This run uses the ASAP7 PDK with modified .lib files. The gates' delay, capacitance and power values were changed, so the results differ from those of the original ASAP7. The other PDK files (.lef, .gds, wire RC) are unchanged.

$ cat src/rtl/dmem_bus_adapter_if.sv
// Data-memory bus between dmem_bus_adapter (master) and the memory (slave).
//
// Request channel (valid/ready): the master raises bus_req_valid with
// addr/we/be/wdata stable and holds all of them until a cycle in which
// bus_req_ready is also high; that cycle is the handshake. Read response:
// bus_rsp_valid qualifies bus_rdata for one cycle, has no ready, and is
// only meaningful on or after the read handshake.
interface dmem_bus_adapter_if #(
    parameter int XLEN = 32,
    parameter int ALEN = 32
);
    logic            bus_req_valid;
    logic            bus_req_ready;
    logic [ALEN-1:0] bus_addr;
    logic            bus_we;
    logic [3:0]      bus_be;
    logic [XLEN-1:0] bus_wdata;
    logic            bus_rsp_valid;
    logic [XLEN-1:0] bus_rdata;

    modport master (
        output bus_req_valid, bus_addr, bus_we, bus_be, bus_wdata,
        input  bus_req_ready, bus_rsp_valid, bus_rdata
    );

    modport slave (
        input  bus_req_valid, bus_addr, bus_we, bus_be, bus_wdata,
        output bus_req_ready, bus_rsp_valid, bus_rdata
    );
endinterface

$ cat src/rtl/dmem_bus_adapter.sv
// MEM-stage to data-memory bus adapter: turns each load/store into one
// valid/ready transaction, stalls the pipeline until it completes, lane-
// shifts store data, aligns and extends load data, and aborts with a
// bus_error pulse after TIMEOUT_CYCLES.
// Optional feature macro: MISALIGN_TRAP_EN (trap misaligned LH/LHU/SH/LW/SW
// without touching the bus). Undefined: no alignment check.
// dbg_state_o exposes the FSM state (0 IDLE, 1 REQ, 2 RESP, 3 DONE, 4 MISAL).
module dmem_bus_adapter #(
    parameter int XLEN           = 32,
    parameter int ALEN           = 32,
    parameter int TIMEOUT_CYCLES = 255
) (
    input  logic                clk,
    input  logic                rst,
    input  logic                mem_read,
    input  logic                dmem_we,
    input  logic [ALEN-1:0]     dmem_addr,
    input  logic [XLEN-1:0]     dmem_wdata,
    input  logic [3:0]          dmem_be,
    input  logic [2:0]          dmem_funct3,
    output logic                mem_stall,
    output logic [XLEN-1:0]     load_data,
    output logic                access_done,
    output logic                bus_error,
    output logic [2:0]          dbg_state_o,
    dmem_bus_adapter_if.master  bus
);
    localparam int CW = $clog2(TIMEOUT_CYCLES + 1);

    typedef enum logic [2:0] {
        S_IDLE  = 3'd0,
        S_REQ   = 3'd1,
        S_RESP  = 3'd2,
        S_DONE  = 3'd3,
        S_MISAL = 3'd4
    } state_t;

    state_t          state_q, state_d;
    logic [CW-1:0]   cnt_q, cnt_d;
    logic [XLEN-1:0] load_q, load_d;
    logic            req;
    logic            misalign;
    logic            timeout;
    logic            valid_c, done_c, err_c;

    // Select the addressed byte/half of a read word and extend it per funct3.
    function automatic logic [XLEN-1:0] extract(input logic [XLEN-1:0] w,
                                                input logic [1:0]      off,
                                                input logic [2:0]      f3);
        logic [7:0]  b;
        logic [15:0] h;
        b = w[8*off +: 8];
        h = w[16*off[1] +: 16];
        case (f3)
            3'b000:  extract = {{(XLEN-8){b[7]}}, b};
            3'b001:  extract = {{(XLEN-16){h[15]}}, h};
            3'b010:  extract = w;
            3'b100:  extract = {{(XLEN-8){1'b0}}, b};
            3'b101:  extract = {{(XLEN-16){1'b0}}, h};
            default: extract = '0;
        endcase
    endfunction

    assign req = mem_read | dmem_we;

    // Flag accesses whose address does not fit their size.
    always_comb begin
        misalign = 1'b0;
`ifdef MISALIGN_TRAP_EN
        case (dmem_funct3)
            3'b001, 3'b101: misalign = dmem_addr[0];
            3'b010:         misalign = (dmem_addr[1:0] != 2'b00);
            default:        misalign = 1'b0;
        endcase
`endif
    end

    // The counter only ever climbs to TIMEOUT_CYCLES, where the abort fires.
    assign timeout = ((state_q == S_REQ) || (state_q == S_RESP)) &&
                     (cnt_q == CW'(TIMEOUT_CYCLES));

    // Next-state, timeout counter, load capture and per-cycle pulses.
    always_comb begin
        state_d = state_q;
        cnt_d   = cnt_q;
        load_d  = load_q;
        valid_c = 1'b0;
        done_c  = 1'b0;
        err_c   = 1'b0;
        case (state_q)
            S_IDLE: begin
                if (req) begin
                    if (misalign) begin
                        state_d = S_MISAL;
                    end else begin
                        state_d = S_REQ;
                        cnt_d   = '0;
                    end
                end
            end
            S_REQ: begin
                if (timeout) begin
                    err_c   = 1'b1;
                    done_c  = 1'b1;
                    load_d  = '0;
                    state_d = S_IDLE;
                end else begin
                    valid_c = 1'b1;
                    cnt_d   = cnt_q + 1'b1;
                    if (bus.bus_req_ready) begin
                        if (dmem_we) begin
                            // A store completes in its handshake cycle.
                            done_c  = 1'b1;
                            state_d = S_IDLE;
                        end else if (bus.bus_rsp_valid) begin
                            load_d  = extract(bus.bus_rdata, dmem_addr[1:0], dmem_funct3);
                            state_d = S_DONE;
                        end else begin
                            state_d = S_RESP;
                        end
                    end
                end
            end
            S_RESP: begin
                if (timeout) begin
                    err_c   = 1'b1;
                    done_c  = 1'b1;
                    load_d  = '0;
                    state_d = S_IDLE;
                end else begin
                    cnt_d = cnt_q + 1'b1;
                    if (bus.bus_rsp_valid) begin
                        load_d  = extract(bus.bus_rdata, dmem_addr[1:0], dmem_funct3);
                        state_d = S_DONE;
                    end
                end
            end
            S_DONE: begin
                done_c  = 1'b1;
                state_d = S_IDLE;
            end
            S_MISAL: begin
                done_c  = 1'b1;
                err_c   = 1'b1;
                load_d  = '0;
                state_d = S_IDLE;
            end
            default: state_d = S_IDLE;
        endcase
    end

    // State, counter and load-result registers with synchronous reset.
    always_ff @(posedge clk) begin
        if (rst) begin
            state_q <= S_IDLE;
            cnt_q   <= '0;
            load_q  <= '0;
        end else begin
            state_q <= state_d;
            cnt_q   <= cnt_d;
            load_q  <= load_d;
        end
    end

    // Pulses are suppressed in a reset cycle so an aborted access reports nothing.
    assign access_done       = done_c & ~rst;
    assign bus_error         = err_c & ~rst;
    assign load_data         = bus_error ? '0 : load_q;
    assign mem_stall         = req & ~access_done;
    assign dbg_state_o       = state_q;

    // Stores win when both request lines are high.
    assign bus.bus_req_valid = valid_c & ~rst;
    assign bus.bus_addr      = {dmem_addr[ALEN-1:2], 2'b00};
    assign bus.bus_we        = dmem_we;
    assign bus.bus_be        = dmem_we ? dmem_be : 4'b1111;

    // Replicate store data across lanes so the byte enables pick the target.
    always_comb begin
        case (dmem_funct3[1:0])
            2'b00:   bus.bus_wdata = {4{dmem_wdata[7:0]}};
            2'b01:   bus.bus_wdata = {2{dmem_wdata[15:0]}};
            default: bus.bus_wdata = dmem_wdata;
        endcase
    end
endmodule

$ cat src/flat_wrapper.sv
// flat-port wrapper written by rule: the top's interface ports become plain ports
module dmem_bus_adapter_flat 
#(
    parameter int XLEN           = 32,
    parameter int ALEN           = 32,
    parameter int TIMEOUT_CYCLES = 255
)
  (clk, rst, mem_read, dmem_we, dmem_addr, dmem_wdata, dmem_be, dmem_funct3, mem_stall, load_data, access_done, bus_error, dbg_state_o, bus_bus_req_valid, bus_bus_addr, bus_bus_we, bus_bus_be, bus_bus_wdata, bus_bus_req_ready, bus_bus_rsp_valid, bus_bus_rdata);
  dmem_bus_adapter_if #(.XLEN(XLEN), .ALEN(ALEN)) bus_i ();
  input  logic clk;
  input  logic rst;
  input  logic mem_read;
  input  logic dmem_we;
  input  logic [ALEN-1:0] dmem_addr;
  input  logic [XLEN-1:0] dmem_wdata;
  input  logic [3:0] dmem_be;
  input  logic [2:0] dmem_funct3;
  output logic mem_stall;
  output logic [XLEN-1:0] load_data;
  output logic access_done;
  output logic bus_error;
  output logic [2:0] dbg_state_o;
  output wire logic [$bits(bus_i.bus_req_valid)-1:0] bus_bus_req_valid;
  output wire logic [$bits(bus_i.bus_addr)-1:0] bus_bus_addr;
  output wire logic [$bits(bus_i.bus_we)-1:0] bus_bus_we;
  output wire logic [$bits(bus_i.bus_be)-1:0] bus_bus_be;
  output wire logic [$bits(bus_i.bus_wdata)-1:0] bus_bus_wdata;
  input wire logic [$bits(bus_i.bus_req_ready)-1:0] bus_bus_req_ready;
  input wire logic [$bits(bus_i.bus_rsp_valid)-1:0] bus_bus_rsp_valid;
  input wire logic [$bits(bus_i.bus_rdata)-1:0] bus_bus_rdata;
  assign bus_bus_req_valid = bus_i.bus_req_valid;
  assign bus_bus_addr = bus_i.bus_addr;
  assign bus_bus_we = bus_i.bus_we;
  assign bus_bus_be = bus_i.bus_be;
  assign bus_bus_wdata = bus_i.bus_wdata;
  assign bus_i.bus_req_ready = bus_bus_req_ready;
  assign bus_i.bus_rsp_valid = bus_bus_rsp_valid;
  assign bus_i.bus_rdata = bus_bus_rdata;
  dmem_bus_adapter #(.XLEN(XLEN), .ALEN(ALEN), .TIMEOUT_CYCLES(TIMEOUT_CYCLES)) u_core (.clk(clk), .rst(rst), .mem_read(mem_read), .dmem_we(dmem_we), .dmem_addr(dmem_addr), .dmem_wdata(dmem_wdata), .dmem_be(dmem_be), .dmem_funct3(dmem_funct3), .mem_stall(mem_stall), .load_data(load_data), .access_done(access_done), .bus_error(bus_error), .dbg_state_o(dbg_state_o), .bus(bus_i));
endmodule
$ cat config.mk
export PLATFORM = asap7
export DESIGN_NAME = dmem_bus_adapter_flat
export DESIGN_NICKNAME = d
export VERILOG_FILES = /design/src/rtl/dmem_bus_adapter_if.sv /design/src/rtl/dmem_bus_adapter.sv /design/src/flat_wrapper.sv
export SDC_FILE = /design/constraint.sdc
export NUM_CORES = 1
export LEC_CHECK = 0
export BUFFER_PORTS_ARGS = -buffer_cell BUFx2_ASAP7_75t_R
export CAP_MARGIN = 10
export CORE_MARGIN = 1.2
export CORE_UTILIZATION = 50
export CORNER = TC
export CTS_CLUSTER_SIZE = 40
export DETAILED_ROUTE_END_ITERATION = 6
export PLACE_DENSITY = 0.92
export SETUP_SLACK_MARGIN = 15.0
export SYNTH_ARGS = -nofsm -noshare
export SYNTH_HDL_FRONTEND = slang
export SYNTH_SLANG_ARGS = --single-unit
export TC_NLDM_LIB_FILES = /design/modified/asap7sc7p5t_AO_RVT_TT_nldm_211120.lib /design/modified/asap7sc7p5t_INVBUF_RVT_TT_nldm_220122.lib /design/modified/asap7sc7p5t_OA_RVT_TT_nldm_211120.lib /design/modified/asap7sc7p5t_SIMPLE_RVT_TT_nldm_211120.lib /design/modified/asap7sc7p5t_SEQ_RVT_TT_nldm_220123.lib
$ cat constraint.sdc
# times in ps, capacitances in fF
create_clock -name clk -period 926 [get_ports clk]
set_input_delay 46.3 -clock clk [delete_from_list [all_inputs] [get_ports clk]]
set_output_delay 46.3 -clock clk [all_outputs]
set_load 2 [all_outputs]
$ cat asap7_excerpts/config.mk
# Excerpt of asap7/config.mk
# A value set with ?= is a default, which the design's own settings replace.
export DONT_USE_CELLS          = *x1p*_ASAP7* *xp*_ASAP7*
export DONT_USE_CELLS          += SDF* ICG*
export IO_PLACER_H             ?= M4
export IO_PLACER_V             ?= M5
export MIN_ROUTING_LAYER       ?= M2
export MIN_CLK_ROUTING_LAYER   ?= M4
export MAX_ROUTING_LAYER       ?= M7
$ cat asap7_excerpts/tech.lef
# Excerpt of asap7/lef/asap7_tech_1x_201209.lef
LAYER M2
  TYPE ROUTING ;
  DIRECTION HORIZONTAL ;
  WIDTH 0.018 ;
  PITCH 0.045 0.036 ;
END M2
LAYER M3
  TYPE ROUTING ;
  DIRECTION VERTICAL ;
  PITCH 0.036 ;
  WIDTH 0.018 ;
END M3
LAYER M4
  TYPE ROUTING ;
  DIRECTION HORIZONTAL ;
  PITCH 0.048 ;
  WIDTH 0.024 ;
END M4
LAYER M5
  TYPE ROUTING ;
  DIRECTION VERTICAL ;
  PITCH 0.048 ;
  WIDTH 0.024 ;
END M5
LAYER M6
  TYPE ROUTING ;
  DIRECTION HORIZONTAL ;
  PITCH 0.064 ;
  WIDTH 0.032 ;
END M6
LAYER M7
  TYPE ROUTING ;
  DIRECTION VERTICAL ;
  PITCH 0.064 ;
  WIDTH 0.032 ;
  TYPE ROUTING ;
  DIRECTION VERTICAL ;
END M7
# Excerpt of asap7/lef/asap7sc7p5t_28_R_1x_220121a.lef
SITE asap7sc7p5t
  CLASS CORE ;
  SIZE 0.054 BY 0.270 ;
END asap7sc7p5t
$ cat asap7_excerpts/setRC.tcl
# Excerpt of asap7/setRC.tcl
# Resistance in kohm and capacitance in fF, per um of wire. Final timing uses extracted values instead.
set_layer_rc -layer M2 -resistance 4.62311E-02 -capacitance 1.84542E-01
set_layer_rc -layer M3 -resistance 3.63251E-02 -capacitance 1.53955E-01
set_layer_rc -layer M4 -resistance 2.03083E-02 -capacitance 1.89434E-01
set_layer_rc -layer M5 -resistance 1.93005E-02 -capacitance 1.71593E-01
set_layer_rc -layer M6 -resistance 1.18619E-02 -capacitance 1.76146E-01
set_layer_rc -layer M7 -resistance 1.25311E-02 -capacitance 1.47030E-01
set_wire_rc -signal -resistance 3.23151E-02 -capacitance 1.73323E-01
set_wire_rc -clock -resistance 5.13971E-02 -capacitance 1.44549E-01
$ cat asap7_excerpts/modified/cells.lib
/* Modified .lib (not the original ASAP7 values) */
/* An excerpt, not the whole library; the values are the modified ones that the flow read. It holds,
   for a selection of cell families, the type with the most total area after synthesis of the first
   run. Some cells of the worst setup path after synthesis of the first run are included. Some of
   that path's arcs have their delay table, with only the index points near the path's slews and
   loads. The other tables are samples, cut to their first index points. Units and nominal
   conditions, the same in each file, are given once. Everything else is left out. */
/* /design/modified/asap7sc7p5t_AO_RVT_TT_nldm_211120.lib (modified) */
library (asap7sc7p5t_AO_RVT_TT_nldm_211120) {
  delay_model : table_lookup;
  capacitive_load_unit (1,ff);
  leakage_power_unit : "1pW";
  time_unit : "1ps";
  voltage_unit : "1V";
  input_threshold_pct_fall : 50;
  input_threshold_pct_rise : 50;
  nom_voltage : 0.7;
  output_threshold_pct_fall : 50;
  output_threshold_pct_rise : 50;
  slew_lower_threshold_pct_fall : 10;
  slew_lower_threshold_pct_rise : 10;
  slew_upper_threshold_pct_fall : 90;
  slew_upper_threshold_pct_rise : 90;
  lu_table_template (delay_template_7x7_x1) {
    variable_1 : input_net_transition;
    variable_2 : total_output_net_capacitance;
  }
  power_lut_template (power_template_7x7_x1) {
    variable_1 : input_transition_time;
    variable_2 : total_output_net_capacitance;
  }
  cell (AO21x1_ASAP7_75t_R) {
    area : 0.08748;
    leakage_power () {
      value : 143.173;
    }
    pin (Y) {
      direction : output;
      function : "(A1 * A2) + (B)";
      timing () {
        related_pin : "A1";
        timing_sense : positive_unate;
        timing_type : combinational;
        cell_rise (delay_template_7x7_x1) {
          index_1 ("5, 10");
          index_2 ("0.72, 1.44");
          values ( \
            "30.2913, 36.2367", \
            "32.3041, 38.2466" \
          );
        }
      }
      internal_power () {
        related_pin : "B";
        when : "(!A1 * !A2)";
        rise_power (power_template_7x7_x1) {
          index_1 ("5, 10");
          index_2 ("0.72, 1.44");
          values ( \
            "0.174855, 0.181868", \
            "0.167658, 0.174275" \
          );
        }
      }
    }
    pin (A1) {
      direction : input;
      capacitance : 0.550465;
      rise_capacitance : 0.550465;
      fall_capacitance : 0.542004;
    }
    pin (A2) {
      direction : input;
      capacitance : 0.56432;
      rise_capacitance : 0.56432;
      fall_capacitance : 0.563914;
    }
    pin (B) {
      direction : input;
      capacitance : 0.56503;
      rise_capacitance : 0.558865;
      fall_capacitance : 0.56503;
    }
  }
}
/* /design/modified/asap7sc7p5t_INVBUF_RVT_TT_nldm_220122.lib (modified) */
library (asap7sc7p5t_INVBUF_RVT_TT_nldm_211120) {
  lu_table_template (delay_template_7x7_x1) {
    variable_1 : input_net_transition;
    variable_2 : total_output_net_capacitance;
  }
  power_lut_template (power_template_7x7_x1) {
    variable_1 : input_transition_time;
    variable_2 : total_output_net_capacitance;
  }
  cell (BUFx2_ASAP7_75t_R) {
    area : 0.0729;
    leakage_power () {
      value : 145.976;
    }
    pin (Y) {
      direction : output;
      function : "A";
      internal_power () {
        related_pin : "A";
        rise_power (power_template_7x7_x1) {
          index_1 ("5, 10, 20");
          index_2 ("1.44, 2.88");
          values ( \
            "0.227669, 0.238556", \
            "0.222894, 0.232877", \
            "0.212955, 0.219328" \
          );
        }
      }
    }
    pin (A) {
      direction : input;
      capacitance : 0.42208;
      rise_capacitance : 0.42208;
      fall_capacitance : 0.422042;
    }
  }
  cell (BUFx3_ASAP7_75t_R) {
    area : 0.08748;
    pin (Y) {
      direction : output;
      function : "A";
      timing () {
        related_pin : "A";
        timing_sense : positive_unate;
        timing_type : combinational;
        cell_fall (delay_template_7x7_x1) {
          index_1 ("20, 40");
          index_2 ("5.76, 11.52");
          values ( \
            "50.6308, 62.4017", \
            "62.2964, 74.4187" \
          );
        }
      }
    }
    pin (A) {
      direction : input;
      capacitance : 0.497376;
      rise_capacitance : 0.497376;
      fall_capacitance : 0.497357;
    }
  }
  cell (INVx1_ASAP7_75t_R) {
    area : 0.04374;
    leakage_power () {
      value : 56.2747;
    }
    pin (Y) {
      direction : output;
      function : "!A";
      timing () {
        related_pin : "A";
        timing_sense : negative_unate;
        timing_type : combinational;
        cell_rise (delay_template_7x7_x1) {
          index_1 ("5, 10");
          index_2 ("0.72, 1.44, 2.88");
          values ( \
            "8.77208, 12.4984, 19.7809", \
            "11.0482, 14.7522, 21.9874" \
          );
        }
      }
    }
    pin (A) {
      direction : input;
      capacitance : 0.458747;
      rise_capacitance : 0.458747;
      fall_capacitance : 0.458539;
    }
  }
}
/* /design/modified/asap7sc7p5t_OA_RVT_TT_nldm_211120.lib (modified) */
library (asap7sc7p5t_OA_RVT_TT_nldm_211120) {
  lu_table_template (delay_template_7x7_x1) {
    variable_1 : input_net_transition;
    variable_2 : total_output_net_capacitance;
  }
  cell (OAI21x1_ASAP7_75t_R) {
    area : 0.11664;
    leakage_power () {
      value : 131.68;
    }
    pin (Y) {
      direction : output;
      function : "(!A1 * !A2) + (!B)";
      timing () {
        related_pin : "A1";
        timing_sense : negative_unate;
        timing_type : combinational;
        cell_rise (delay_template_7x7_x1) {
          index_1 ("5, 10");
          index_2 ("0.72, 1.44, 2.88");
          values ( \
            "10.8482, 13.8405, 19.7791", \
            "12.441, 15.4634, 21.4394" \
          );
        }
      }
    }
    pin (A1) {
      direction : input;
      capacitance : 1.07903;
      rise_capacitance : 1.07903;
      fall_capacitance : 1.06414;
    }
    pin (A2) {
      direction : input;
      capacitance : 0.923922;
      rise_capacitance : 0.923922;
      fall_capacitance : 0.923849;
    }
    pin (B) {
      direction : input;
      capacitance : 1.21317;
      rise_capacitance : 1.21109;
      fall_capacitance : 1.21317;
    }
  }
}
/* /design/modified/asap7sc7p5t_SIMPLE_RVT_TT_nldm_211120.lib (modified) */
library (asap7sc7p5t_SIMPLE_RVT_TT_nldm_211120) {
  lu_table_template (delay_template_7x7_x1) {
    variable_1 : input_net_transition;
    variable_2 : total_output_net_capacitance;
  }
  cell (AND2x2_ASAP7_75t_R) {
    area : 0.08748;
    leakage_power () {
      value : 137.803;
    }
    pin (Y) {
      direction : output;
      function : "(A * B)";
    }
    pin (A) {
      direction : input;
      capacitance : 0.381828;
      rise_capacitance : 0.381828;
      fall_capacitance : 0.371381;
    }
    pin (B) {
      direction : input;
      capacitance : 0.415794;
      rise_capacitance : 0.41556;
      fall_capacitance : 0.415794;
    }
  }
  cell (AND3x1_ASAP7_75t_R) {
    area : 0.08748;
    pin (Y) {
      direction : output;
      function : "(A * B * C)";
      timing () {
        related_pin : "B";
        timing_sense : positive_unate;
        timing_type : combinational;
        cell_rise (delay_template_7x7_x1) {
          index_1 ("20, 40");
          index_2 ("0.72, 1.44, 2.88");
          values ( \
            "44.8152, 51.1353, 62.0893", \
            "51.4349, 57.9715, 69.0924" \
          );
        }
      }
    }
    pin (A) {
      direction : input;
      capacitance : 0.465906;
      rise_capacitance : 0.465391;
      fall_capacitance : 0.465906;
    }
    pin (B) {
      direction : input;
      capacitance : 0.436882;
      rise_capacitance : 0.436882;
      fall_capacitance : 0.42747;
    }
    pin (C) {
      direction : input;
      capacitance : 0.436309;
      rise_capacitance : 0.436309;
      fall_capacitance : 0.426029;
    }
  }
  cell (NAND2x1_ASAP7_75t_R) {
    area : 0.08748;
    leakage_power () {
      value : 79.3749;
    }
    pin (Y) {
      direction : output;
      function : "(!A) + (!B)";
      timing () {
        related_pin : "A";
        timing_sense : negative_unate;
        timing_type : combinational;
        cell_rise (delay_template_7x7_x1) {
          index_1 ("5, 10");
          index_2 ("0.72, 1.44");
          values ( \
            "19.0939, 24.548", \
            "22.2502, 27.8834" \
          );
        }
      }
    }
    pin (A) {
      direction : input;
      capacitance : 0.831754;
      rise_capacitance : 0.831754;
      fall_capacitance : 0.801336;
    }
    pin (B) {
      direction : input;
      capacitance : 0.831878;
      rise_capacitance : 0.830628;
      fall_capacitance : 0.831878;
    }
  }
  cell (NOR2x1_ASAP7_75t_R) {
    area : 0.08748;
    leakage_power () {
      value : 138.686;
    }
    pin (Y) {
      direction : output;
      function : "(!A * !B)";
      timing () {
        related_pin : "A";
        timing_sense : negative_unate;
        timing_type : combinational;
        cell_rise (delay_template_7x7_x1) {
          index_1 ("20, 40");
          index_2 ("1.44, 2.88, 5.76");
          values ( \
            "15.8618, 21.2911, 32.0036", \
            "19.5818, 25.9834, 37.1494" \
          );
        }
      }
    }
    pin (A) {
      direction : input;
      capacitance : 0.660898;
      rise_capacitance : 0.63607;
      fall_capacitance : 0.660898;
    }
    pin (B) {
      direction : input;
      capacitance : 0.671339;
      rise_capacitance : 0.671339;
      fall_capacitance : 0.669709;
    }
  }
  cell (OR2x2_ASAP7_75t_R) {
    area : 0.08748;
    leakage_power () {
      value : 132.164;
    }
    pin (Y) {
      direction : output;
      function : "(A) + (B)";
    }
    pin (A) {
      direction : input;
      capacitance : 0.430709;
      rise_capacitance : 0.421139;
      fall_capacitance : 0.430709;
    }
    pin (B) {
      direction : input;
      capacitance : 0.442649;
      rise_capacitance : 0.442649;
      fall_capacitance : 0.441625;
    }
  }
  cell (OR4x1_ASAP7_75t_R) {
    area : 0.10206;
    pin (Y) {
      direction : output;
      function : "(A) + (B) + (C) + (D)";
      timing () {
        related_pin : "D";
        timing_sense : positive_unate;
        timing_type : combinational;
        cell_fall (delay_template_7x7_x1) {
          index_1 ("20, 40, 80, 160");
          index_2 ("0.72, 1.44, 2.88");
          values ( \
            "65.2558, 71.9864, 82.8717", \
            "70.886, 77.5969, 88.4271", \
            "78.966, 85.8866, 97.1464", \
            "90.4104, 97.7394, 109.425" \
          );
        }
      }
    }
    pin (A) {
      direction : input;
      capacitance : 0.506749;
      rise_capacitance : 0.506749;
      fall_capacitance : 0.503623;
    }
    pin (B) {
      direction : input;
      capacitance : 0.469077;
      rise_capacitance : 0.459913;
      fall_capacitance : 0.469077;
    }
    pin (C) {
      direction : input;
      capacitance : 0.46561;
      rise_capacitance : 0.456475;
      fall_capacitance : 0.46561;
    }
    pin (D) {
      direction : input;
      capacitance : 0.482147;
      rise_capacitance : 0.471573;
      fall_capacitance : 0.482147;
    }
  }
  cell (TIELOx1_ASAP7_75t_R) {
    area : 0.04374;
    leakage_power () {
      value : 2.48338;
    }
    pin (L) {
      direction : output;
      function : "0";
    }
  }
  cell (XNOR2x2_ASAP7_75t_R) {
    area : 0.16038;
    leakage_power () {
      value : 193.96;
    }
    pin (Y) {
      direction : output;
      function : "(A * B) + (!A * !B)";
      timing () {
        related_pin : "A";
        timing_sense : positive_unate;
        timing_type : combinational;
        when : "B";
        cell_rise (delay_template_7x7_x1) {
          index_1 ("5, 10");
          index_2 ("1.44, 2.88");
          values ( \
            "22.5675, 26.3761", \
            "23.7574, 27.5655" \
          );
        }
      }
    }
    pin (A) {
      direction : input;
      capacitance : 0.729491;
      rise_capacitance : 0.726295;
      fall_capacitance : 0.729491;
    }
    pin (B) {
      direction : input;
      capacitance : 0.705261;
      rise_capacitance : 0.705261;
      fall_capacitance : 0.626827;
    }
  }
}
/* /design/modified/asap7sc7p5t_SEQ_RVT_TT_nldm_220123.lib (modified) */
library (asap7sc7p5t_SEQ_RVT_TT_nldm_220123) {
  lu_table_template (delay_template_7x7) {
    variable_1 : input_net_transition;
    variable_2 : total_output_net_capacitance;
  }
  power_lut_template (passive_power_template_7x1) {
    variable_1 : input_transition_time;
  }
  cell (DFFHQNx1_ASAP7_75t_R) {
    area : 0.2916;
    leakage_power () {
      value : 376.769;
    }
    pin (QN) {
      direction : output;
      function : "IQN";
      timing () {
        related_pin : "CLK";
        timing_sense : non_unate;
        timing_type : rising_edge;
        cell_fall (delay_template_7x7) {
          index_1 ("5, 10");
          index_2 ("1.44, 2.88, 5.76");
          values ( \
            "71.8933, 83.7018, 101.347", \
            "74.3604, 86.17, 103.816" \
          );
        }
      }
    }
    pin (CLK) {
      direction : input;
      capacitance : 0.422515;
      rise_capacitance : 0.422276;
      fall_capacitance : 0.422515;
      internal_power () {
        when : "(!D * !QN)";
        fall_power (passive_power_template_7x1) {
          index_1 ("5, 10, 20");
          values ( \
            "0.711558, 0.707302, 0.699987" \
          );
        }
      }
    }
    pin (D) {
      direction : input;
      capacitance : 0.497352;
      rise_capacitance : 0.497352;
      fall_capacitance : 0.494578;
    }
    ff (IQN,IQNN) {
      clocked_on : "CLK";
      next_state : "!D";
    }
  }
}
Results with the modified .lib:
# Use of the excerpt's cells after synthesis of the first run
# synth_cell_usage
cell_type	n	total_area_um2
DFFHQNx1	42	12.247
AO21x1	63	5.511
BUFx2	50	3.645
NOR2x1	39	3.412
AND2x2	37	3.237
OAI21x1	22	2.566
NAND2x1	21	1.837
INVx1	27	1.181
BUFx3	11	0.962
AND3x1	8	0.700
OR2x2	7	0.612
OR4x1	6	0.612
XNOR2x2	2	0.321
TIELOx1	1	0.044
types not in the excerpt (21)	77	10.468
all cells	413	47.356

# Slew, load and delay along the worst setup path after synthesis of the first run
# OpenSTA, ideal clock, no wires.
# synth_path_start
kind	register -> output
launch_clk_at_ps	0.0
# synth_path_arcs
cell_type	arc	edge_in_out	input_slew_ps	fanout	load_cap_fF	cell_delay_ps
DFFHQNx1	CLK -> QN	rise -> fall	0.0	4	2.75	80.1
OR4x1	D -> Y	fall -> fall	48.3	1	0.50	70.5
BUFx3	A -> Y	fall -> fall	21.2	8	5.81	51.4
NOR2x1	A -> Y	fall -> rise	32.1	3	1.46	18.2
AND3x1	B -> Y	rise -> rise	27.7	1	0.50	45.4
BUFx3	A -> Y	rise -> rise	19.6	6	3.51	42.6
BUFx3	A -> Y	rise -> rise	26.7	10	8.04	57.7
NOR2x1	B -> Y	rise -> fall	50.3	1	2.00	22.8
# synth_capture
arrival_ps	388.8
t_required_ps	879.7
path_slack_ps	490.9

Results with the modified .lib:
==> results of run 1 <==
-- synth_stat cells (all sizes together) --
library cell / n / area, µm²
AND2: 38 / 3.383
AND3: 8 / 0.6998
AND4: 4 / 0.4228
AO21: 65 / 5.715
AO22: 18 / 2.508
AO221: 10 / 1.458
AO222: 7 / 1.225
AO32: 1 / 0.1166
AOI21: 1 / 0.1166
AOI211: 1 / 0.1750
BUF: 67 / 5.715
DFFHQN: 42 / 12.25
INV: 29 / 1.298
NAND2: 21 / 1.837
NOR2: 40 / 3.558
OA21: 12 / 1.225
OA211: 3 / 0.3499
OA31: 1 / 0.2187
OAI21: 22 / 2.566
OR2: 9 / 0.9623
OR3: 3 / 0.2624
OR4: 6 / 0.6124
TIELO: 1 / 0.04374
XNOR2: 2 / 0.3208
XOR2: 2 / 0.3208
-- worst max path at each step --
stage                                   to  depth (start not counted)
after detailed placement  u_core.load_q[6]                          7
after CTS                        bus_error                          5
after floorplan              load_data[19]                          7
final                        load_data[25]                          6
after global placement    u_core.load_q[6]                          7
after global routing         load_data[28]                          6
-- layout by cell type, fill, tap and decap left out, drive strengths merged --
master  Yosys  layout
BUF        67     163
AO21       65      65
DFFHQN     42      42
NOR2       40      40
AND2       38      38
INV        29      31
OAI21      22      22
NAND2      21      21
AO22       18      18
OA21       12      12
AO221      10      10
OR2         9       9
AND3        8       8
AO222       7       7
OR4         6       6
AND4        4       4
OA211       3       3
OR3         3       3
TIELO       1       3
XOR2        2       2
XNOR2       2       2
AOI211      1       1
OA31        1       1
AO32        1       1
AOI21       1       1
-- registers in the layout, summed over array words and instances (netlist names) --
signal and cells:
u_core.load_q 32, u_core.dbg_state_o 2, u_core.cnt_q 8
-- cells by family (layout without fill, tap and decap cells) --
family / count (synthesis) / count (layout) / synth area share
other: 1 / 3 / 0.0009236
xor gates and xnor gates: 4 / 4 / 0.01355
AOI/OAI and AO/OA: 141 / 141 / 0.3310
DFF: 42 / 42 / 0.2586
buffers and inverters: 96 / 194 / 0.1481
and+or+nand+nor: 129 / 129 / 0.2478
-- repair_timing --
action,CTS,global route
gates resized for setup,0,0
hold buffers,2,0
hold endpoints to repair,4,0
-- stage by stage --
step | util | hold WS [ps] | total power, mW
CTS | 0.6117 | 14.78 | 0.1428
floorplan | - | 38.88 | 0.1104
detailed placement | 0.6032 | 71.23 | 0.1192
global placement | 0.6032 | 69.62 | 0.1185
global route | 0.6117 | 13.62 | 0.1462
finish | 0.6117 | 15.97 | 0.1430
-- layer usage --
layer  up-vias  wire, µm
M4         151       157
M6           0         2
M3         363       536
M1        1574         -
M2        1912       368
M7           -         0
M5           6       112
-- power by group through the flow --
| stage | sequential [mW] | clock [mW] | combinational, mW |
|---|---|---|---|
| after floorplan | 0.0721 | 0 | 0.0383 |
| after global placement | 0.0725 | 0 | 0.0460 |
| after detailed placement | 0.0725 | 0 | 0.0466 |
| after CTS | 0.0695 | 0.0263 | 0.0469 |
| after global routing | 0.0697 | 0.0278 | 0.0487 |
| final | 0.0696 | 0.0265 | 0.0470 |
-- worst min-delay path, cell delays in order --
cell	delay (ps)
BUFx2	30
NAND2x1	24
AO21x1	38
OAI21x1	10
-- area by class of cell --
| type | instances | area, µm² |
|---|---|---|
| flip-flops and latches | 42 | 12.25 |
| tie cells | 3 | 0.1312 |
| clock buffers | 6 | 0.4374 |
| inverters | 29 | 1.298 |
| multi-input cells | 274 | 28.05 |
| repair buffers | 157 | 11.47 |
| well taps | 70 | 2.041 |
| clock inverters | 2 | 0.1895 |
| fillers | 489 | 35.47 |
==> flow_summary.toml, run 1 <==
[placement]
dp_hpwl_um = 992.9
dp.cells = 573
pre_cts_ws_ps = 395.7
numPortBuffers = 153
placed_area_um2 = 55.10
place.gp.congestion = 0.5819

[setup_path]
critPathMaxStageDelay_ps = 115
startpoint = "u_core.cnt_q[0]"
worstSetupPathType = "register to primary output"
required_ps = 880
arrival_ps = 577
critPathBufInv = 2
worstPathMaxFanout = 33
start_kind = "register"
crit_chain = "OR4x1 > NOR2x1 > AND3x1 > BUFx3 > NOR2x1 > BUFx2"
crit_slowest_cell = "OR4x1"
rr_worst_depth = 5
critPathMostFrequentCell = "NOR2x1"
reg2reg_from = "u_core.dbg_state_o[0]"
reg2reg_slack_ps = 487
r2r-end = "u_core.load_q[5]"
crit_family = "simple AND/OR/NAND/NOR gates"
worst_setup_path_end_kind = "primary output"

[pwr]
p_int_uw = 107.1
p_seq_frac = 0.486
power_frac_comb = 0.328
pwr-share-clk = 0.185
sw_frac_of_total = 0.2506
p_switching_uw = 35.84
power-per-cell-area_mw_per_mm2 = 2560
p_leak_nw = 60.22
ir_drop_mv = 0.9680

[timing]
maxSlewHeadroom = 0.4772
period_share = 0.6735
fmax_mhz = 1603
setup_ws_ps = 302.3
grt_setup_unrepaired = "false"
worst_pin_slew_ps = 167.3
finalSetupTns_ps = 0
final_max_slew_viol_count = 0
finalClockSkew_ps = 7.762
hold_viol_final = 0
fin_crit_ps = 623.7
finalSetupViolCount = 0

[global_routing]
grt_pass1_wl_um = 1832
grt_use_m4 = 0.03424
track_usage = 0.09366
m3_usage = 0.1811
overflow = 0
busiest_layer = "M2"
grt_pass1_vias = 3919
grt_max_degree = 34
grt_use_m2 = 0.1874

[synthesis]
synth_cell_types = 35
avgSynthCellArea_um2 = 0.1147
synth_seq_area_share = 0.2586
yosysWarnings = 1
synth-seq-cells = 42
syn_area_um2 = 47.36
syn_inst = 413

[route]
dr.pass1.iters = 5
via_count = 4006
vias_per_cell = 6.871
drt-total-wl_um = 1177
detail-route-antenna-nets = 0
drtIter0Drc = 99
drc_errors = 0
routedWlPerCell_um = 2.019

[min_path]
worstHoldPathType = "input port to register"
hp-start = "bus_bus_rdata[23]"
min_path_cells = 4
hold_end = "u_core.load_q[23]"

[die]
core_area_um2 = 91.34
ioPinCount = 217
row_count = 35
die_h_um = 12.13
die_area_um2 = 147.2
start_util = 0.5184
die_w_um = 12.13

[clock_tree]
cts_buffers = 5
cts-root-buf = "BUFx2"
clk_pin_slew_ps = 64
post-cts-setup-buffers = 0
htreeDepth = 2
clock-sinks = 42
clk_latency_ps = 100
cts_tree = "built"
clk_path_buf_depth = 2

[layout]
layout-drive-gt1-share = 0.4971
diodes = 0
fin_cells = 583
nNetsFinal = 621
postLayoutCellArea_um2 = 55.87
syn2layout_area_growth_pct = 17.98

[outcome]
outcome = "complete, no violations"

[job]
maxCapViolations = 0
No activity file was read; power rests on OpenSTA's default activity.
==> run 2: changes to the inputs <==
--- a/config.mk
+++ b/config.mk
@@ -5,14 +5,15 @@
 export SDC_FILE = /design/constraint.sdc
 export NUM_CORES = 1
 export LEC_CHECK = 0
+export ABC_AREA = 1
 export BUFFER_PORTS_ARGS = -buffer_cell BUFx2_ASAP7_75t_R
 export CAP_MARGIN = 10
 export CORE_MARGIN = 1.2
-export CORE_UTILIZATION = 50
+export CORE_UTILIZATION = 46
 export CORNER = TC
 export CTS_CLUSTER_SIZE = 40
 export DETAILED_ROUTE_END_ITERATION = 6
-export PLACE_DENSITY = 0.92
+export PLACE_DENSITY = 0.83
 export SETUP_SLACK_MARGIN = 15.0
 export SYNTH_ARGS = -nofsm -noshare
 export SYNTH_HDL_FRONTEND = slang
==> constraint.sdc (replaced) <==
# times in ps, capacitances in fF
create_clock -name clk -period 520 [get_ports clk]
set_input_delay 26 -clock clk [delete_from_list [all_inputs] [get_ports clk]]
set_output_delay 26 -clock clk [all_outputs]
set_load 2 [all_outputs]
Results with the modified .lib:
==> flow_summary.toml, run 2 <==
[clock_tree]
clk_path_buf_depth = 2
cts-root-buf = "BUFx4"
clock-sinks = 42
clk_latency_ps = 106
htreeDepth = 2
clk_pin_slew_ps = 45
cts_buffers = 5
cts_tree = "built"

[timing]
final_max_slew_viol_count = 0
fmax_mhz = 2066
hold_viol_final = 0
finalClockSkew_ps = 5.563
finalSetupViolCount = 0
finalSetupTns_ps = 0
fin_crit_ps = 484.1
grt_setup_unrepaired = "false"
period_share = 0.9310
maxSlewHeadroom = 0.4068
worst_pin_slew_ps = 189.8

[layout]
final_cell_mix = "NOR2x1 (284), BUFx2 (185), INVx1 (85)"
final_common_cell = "NOR2x1"
diodes = 0
syn2layout_area_growth_pct = 16.04
nNetsFinal = 910
largest_reg_flops = 32
fill_cells = 808
layout-drive-gt1-share = 0.3753
top_register = "u_core.load_q"

[die]
die_w_um = 14.71
start_util = 0.4680
ioPinCount = 217
core_area_um2 = 148.9
row_count = 45
die_area_um2 = 216.4
die_h_um = 14.71

[synthesis]
synthMostInstantiatedCell = "NOR2x1"
synth_flop_cell = "DFFHQNx1"
synth_cell_types = 25
async_flop_share = 0
synth-seq-cells = 42
yosysWarnings = 1
synth_seq_area_share = 0.1757
ys_top_cells_by_area = "NOR2x1 (36%), DFFHQNx1 (18%), NOR2x2 (5.9%)"
yosys-top-cells-count = "NOR2x1 (284), INVx1 (85), BUFx2 (47), DFFHQNx1 (42), OAI21x1 (33)"
syn_inst = 667
synth_top_area_cell = "NOR2x1"
avgSynthCellArea_um2 = 0.1045
synth.top_cell.area_share = 0.3564
syn_area_um2 = 69.71

[route]
drc_errors = 0
wl_m4_um = 241
drt-total-wl_um = 1541
via_count = 5311
drtIter0Drc = 57
dr.pass1.iters = 4
m2_length_um = 540
routedWlPerCell_um = 1.728
dr_wl_m3_um = 688
detail-route-antenna-nets = 0
vias_per_cell = 5.954

[min_path]
min_path_cells = 9
hold_end = "u_core.load_q[17]"
hp-start = "bus_bus_rdata[17]"
worstHoldPathType = "input port to register"

[placement]
numPortBuffers = 153
place.gp.congestion = 0.5847
dp_hpwl_um = 1208

[global_routing]
grt_max_degree = 34
overflow = 0
grt_pass1_vias = 5100
track_usage = 0.08495
grt_pass1_wl_um = 2372

[setup_path]
reg2reg_from = "u_core.dbg_state_o[1]"
start_kind = "register"
rr_worst_depth = 11
crit_chain = "NOR2x1 > INVx1 > NOR2x2 > INVx3 > NOR3x2 > INVx6 > NOR2x2 > NOR2x1 > BUFx2"
critPathMaxStageDelay_ps = 98
worstSetupPathType = "register to primary output"
worstPathMaxFanout = 16
crit_slowest_cell = "DFFHQNx1"
r2r-end = "u_core.load_q[7]"
required_ps = 494
reg2reg_slack_ps = 77
arrival_ps = 458
worst_setup_path_end_kind = "primary output"

[outcome]
outcome = "complete, no violations"

[pwr]
finalPower_uw = 445.4
p_leak_nw = 92.21
ir_drop_mv = 1.634
power-per-cell-area_mw_per_mm2 = 5506

[job]
maxCapViolations = 0
run 2: cell count changes after synthesis, moves of 20 or more:
| cell | previous run | this run |
|---|---|---|
| NOR2x1 | 39 | 284 |
| NOR2x2 | 1 | 28 |
| AO21x1 | 63 | 16 |
| NOR3x1 | 0 | 20 |
| INVx1 | 27 | 85 |
| NAND2x1 | 21 | 0 |
run 2: worst max-delay path by stage:
stage	depth (start not counted)	slack (ps)	start	end
2_1_floorplan	11	190	u_core.cnt_q[0]	u_core.load_q[12]
3_3_place_gp	8	109	u_core.cnt_q[0]	bus_error
3_5_place_dp	8	104	u_core.cnt_q[0]	bus_error
4_1_cts	8	17	u_core.cnt_q[0]	bus_error
5_1_grt	9	16	u_core.cnt_q[1]	load_data[13]
6_report	9	36	u_core.cnt_q[2]	load_data[0]
run 2: metrics by stage:
stage          hold WS [ps]  instance area [µm²]  utilization  cells  setup WS [ps]
4_1_cts           0.0006106                80.23       0.5387    886          17.08
6_report             0.1719                80.89       0.5431    892          35.88
3_5_place_dp          52.04                76.92       0.5165    844          103.6
5_1_grt              0.1484                80.89       0.5431    892          16.42
3_3_place_gp          52.04                76.92       0.5165    844          109.4
2_1_floorplan         36.34                69.79            -    669          190.4
run 2: metal layers:
metal	global-route usage	vias to the layer above	part of all wire
M5	0.02363	14	0.045
M4	0.05080	108	0.16
M6	0.002080	0	0.00065
M2	0.1759	2648	0.35
M7	0	-	0
M3	0.1634	333	0.45
M1	-	2208	-
run 2: where the power goes:
| group | internal, mW | switching (mW) |
|---|---|---|
| clock | 0.0258 | 0.0308 |
| sequential | 0.143 | 0.00696 |
| combinational | 0.115 | 0.124 |
run 2: cell families after synthesis:
logic type	Yosys count	synth area share
buf+inv	178	0.1746
flops	42	0.1757
other cells	1	0.0006275
xor+xnor	4	0.009203
compound gates	82	0.1378
simple gates	360	0.5020
run 2: area by class of cell:
class / instances / area [µm²] / area share
clock inverter: 3 / 0.2333 / 0.002884
sequential: 42 / 12.25 / 0.1514
tie: 3 / 0.1312 / 0.001622
tap: 90 / 2.624 / 0.03244
timing repair buffer: 192 / 14.16 / 0.1750
multi-input combinational: 449 / 45.68 / 0.5647
inverter: 108 / 5.307 / 0.06561
clock buffer: 5 / 0.5103 / 0.006309
run 2: repair_timing:
item | CTS | global route
setup buffers | 0 | 3
hold endpoints to repair | 31 | 1
hold buffers | 33 | 1
endpoints found under the setup margin | 33 | 33
pin swaps | 0 | 2
gates cloned | 1 | 2
resized for setup | 2 | 4
run 2: worst max-delay path, delay by kind of cell (launching register included):
kind | cells | cell delay [ps]
buf+inv | 4 | 128
simple gates | 5 | 118
flops | 1 | 98
==> run 3: changes to the inputs <==
--- a/config.mk
+++ b/config.mk
@@ -5,16 +5,17 @@
 export SDC_FILE = /design/constraint.sdc
 export NUM_CORES = 1
 export LEC_CHECK = 0
-export ABC_AREA = 1
+export ABC_AREA = 0
 export BUFFER_PORTS_ARGS = -buffer_cell BUFx2_ASAP7_75t_R
 export CAP_MARGIN = 10
 export CORE_MARGIN = 1.2
-export CORE_UTILIZATION = 46
+export CORE_UTILIZATION = 42
 export CORNER = TC
 export CTS_CLUSTER_SIZE = 40
 export DETAILED_ROUTE_END_ITERATION = 6
 export PLACE_DENSITY = 0.83
 export SETUP_SLACK_MARGIN = 15.0
+export SLEW_MARGIN = 20
 export SYNTH_ARGS = -nofsm -noshare
 export SYNTH_HDL_FRONTEND = slang
 export SYNTH_SLANG_ARGS = --single-unit
Results with the modified .lib:
==> flow_summary.toml, run 3 (synthesis gave the netlist of run 1 again) <==
[clock_tree]
clock-sinks = 42
htreeDepth = 2
cts-root-buf = "BUFx2"
cts_buffers = 5
clk_path_buf_depth = 2
clk_latency_ps = 102
clk_pin_slew_ps = 67
cts_tree = "built"

[setup_path]
crit_chain = "OR4x1 > OR2x2 > AO21x1 > AO221x1 > INVx1 > BUFx3"
start_kind = "register"
required_ps = 494
critPathBufInv = 2
critPathMaxStageDelay_ps = 95
worst_setup_path_end_kind = "primary output"
crit_slowest_cell = "DFFHQNx1"
crit_family = "simple AND/OR/NAND/NOR gates"
arrival_ps = 508
worstSetupPathType = "register to primary output"
worstPathMaxFanout = 4

[pwr]
p_seq_frac = 0.477
ir_drop_mv = 1.647
p_switching_uw = 66.10
finalPower_uw = 259.8
p_leak_nw = 85.38
power_frac_comb = 0.353
pwr-share-clk = 0.169
sw_frac_of_total = 0.2544
p_int_uw = 193.6
power-per-cell-area_mw_per_mm2 = 3996

[outcome]
outcome = "complete, but fails checks"
violations = "setup timing"

[layout]
diodes = 0
largest_reg_flops = 32
layout-drive-gt1-share = 0.5928
final_cell_mix = "BUFx2 (139), AO21x1 (63), DFFHQNx1 (42)"
nNetsFinal = 664
syn2layout_area_growth_pct = 37.28
final_common_cell = "BUFx2"
top_register = "u_core.load_q"

[route]
dr.pass1.iters = 4
drtIter0Drc = 108
drc_errors = 0
via_count = 4457
detail-route-antenna-nets = 0
routedWlPerCell_um = 2.185
drt-total-wl_um = 1379
vias_per_cell = 7.063

[timing]
period_share = 1.027
grt_setup_unrepaired = "true"
maxSlewHeadroom = 0.4776
fmax_mhz = 1873
final_max_slew_viol_count = 0
finalClockSkew_ps = 10.19
fin_crit_ps = 533.8
setup_ws_ps = -13.84
worst_pin_slew_ps = 167.2
hold_viol_final = 0
finalSetupTns_ps = -22.45
finalSetupViolCount = 2

[die]
start_util = 0.4383
ioPinCount = 217
die_h_um = 13.02
core_area_um2 = 108.0
die_area_um2 = 169.5
die_w_um = 13.02
row_count = 38

[placement]
pre_cts_ws_ps = 66.11
numPortBuffers = 153
dp_hpwl_um = 997.2
place.gp.congestion = 0.5922

[global_routing]
grt_pass1_vias = 4181
overflow = 0
grt_max_degree = 25
grt_pass1_wl_um = 1946
track_usage = 0.08920

[job]
maxCapViolations = 0

[min_path]
worstHoldPathType = "input port to register"
-- run 3: worst register-to-register path, delay by kind of cell, from the launching register on --
family | cells | stage delay [ps]
flip-flops | 1 | 95
buffers and inverters | 3 | 130
AND/OR/NAND/NOR | 3 | 229
AO/OA/AOI/OAI | 1 | 11
-- run 3: repair_timing --
| action | in CTS | in global routing |
|---|---|---|
| endpoints found under the hold margin | 23 | 1 |
| hold buffers | 16 | 1 |
| setup buffers | 14 | 6 |
| pin swaps | 4 | 2 |
| setup endpoints to repair | 35 | 36 |
| gates cloned | 3 | 0 |
| gates resized for setup | 22 | 109 |
-- run 3: power groups by stage --
stage / sequential (mW) / combinational [mW] / clock [mW]
finish: 0.124 / 0.0918 / 0.0440
global route: 0.124 / 0.0951 / 0.0466
CTS: 0.124 / 0.0877 / 0.0438
detailed placement: 0.129 / 0.0834 / 0
global placement: 0.129 / 0.0827 / 0
floorplan: 0.128 / 0.0682 / 0
-- run 3: area by class of cell --
type                    count  area, µm²
fillers                   528      43.03
multi-input cells         274      29.98
repair buffers            200      18.63
flip-flops and latches     42      12.25
well taps                  76      2.216
inverters                  29      1.298
clock buffers               5     0.3645
clock inverters             2     0.1458
tie cells                   3     0.1312
-- run 3: layer usage --
layer / vias up / track usage / part of all wire / routed length, µm
M1: 1659 / - / - / -
M2: 2217 / 0.1759 / 0.30 / 410
M3: 417 / 0.1792 / 0.48 / 658
M4: 158 / 0.03480 / 0.14 / 199
M5: 6 / 0.04566 / 0.079 / 109
M6: 0 / 0.001864 / 0.00073 / 1
M7: - / 0 / 0 / 0
-- run 3: path summary, 6_finish.rpt --
path / start / end / slack, ps / depth (start not counted)
worst max-delay path: u_core.cnt_q[0] / access_done / -14 / 6
worst min-delay path: bus_bus_rdata[30] / u_core.load_q[30] / 2 / 4
worst max register to register: u_core.cnt_q[0] / u_core.cnt_q[7] / 45 / 7
worst min register to register: u_core.load_q[29] / u_core.load_q[29] / 73 / 1
-- run 3: per-stage QoR --
| stage | hold slack, ps | instance area (µm²) | utilization | std cells |
|---|---|---|---|---|
| global route | 1.135 | 65.01 | 0.6018 | 631 |
| finish | 1.742 | 65.01 | 0.6018 | 631 |
| global placement | 52.04 | 55.71 | 0.5157 | 584 |
| floorplan | 18.58 | 47.44 | - | 415 |
| detailed placement | 52.04 | 55.71 | 0.5157 | 584 |
| CTS | 1.315 | 59.47 | 0.5505 | 624 |
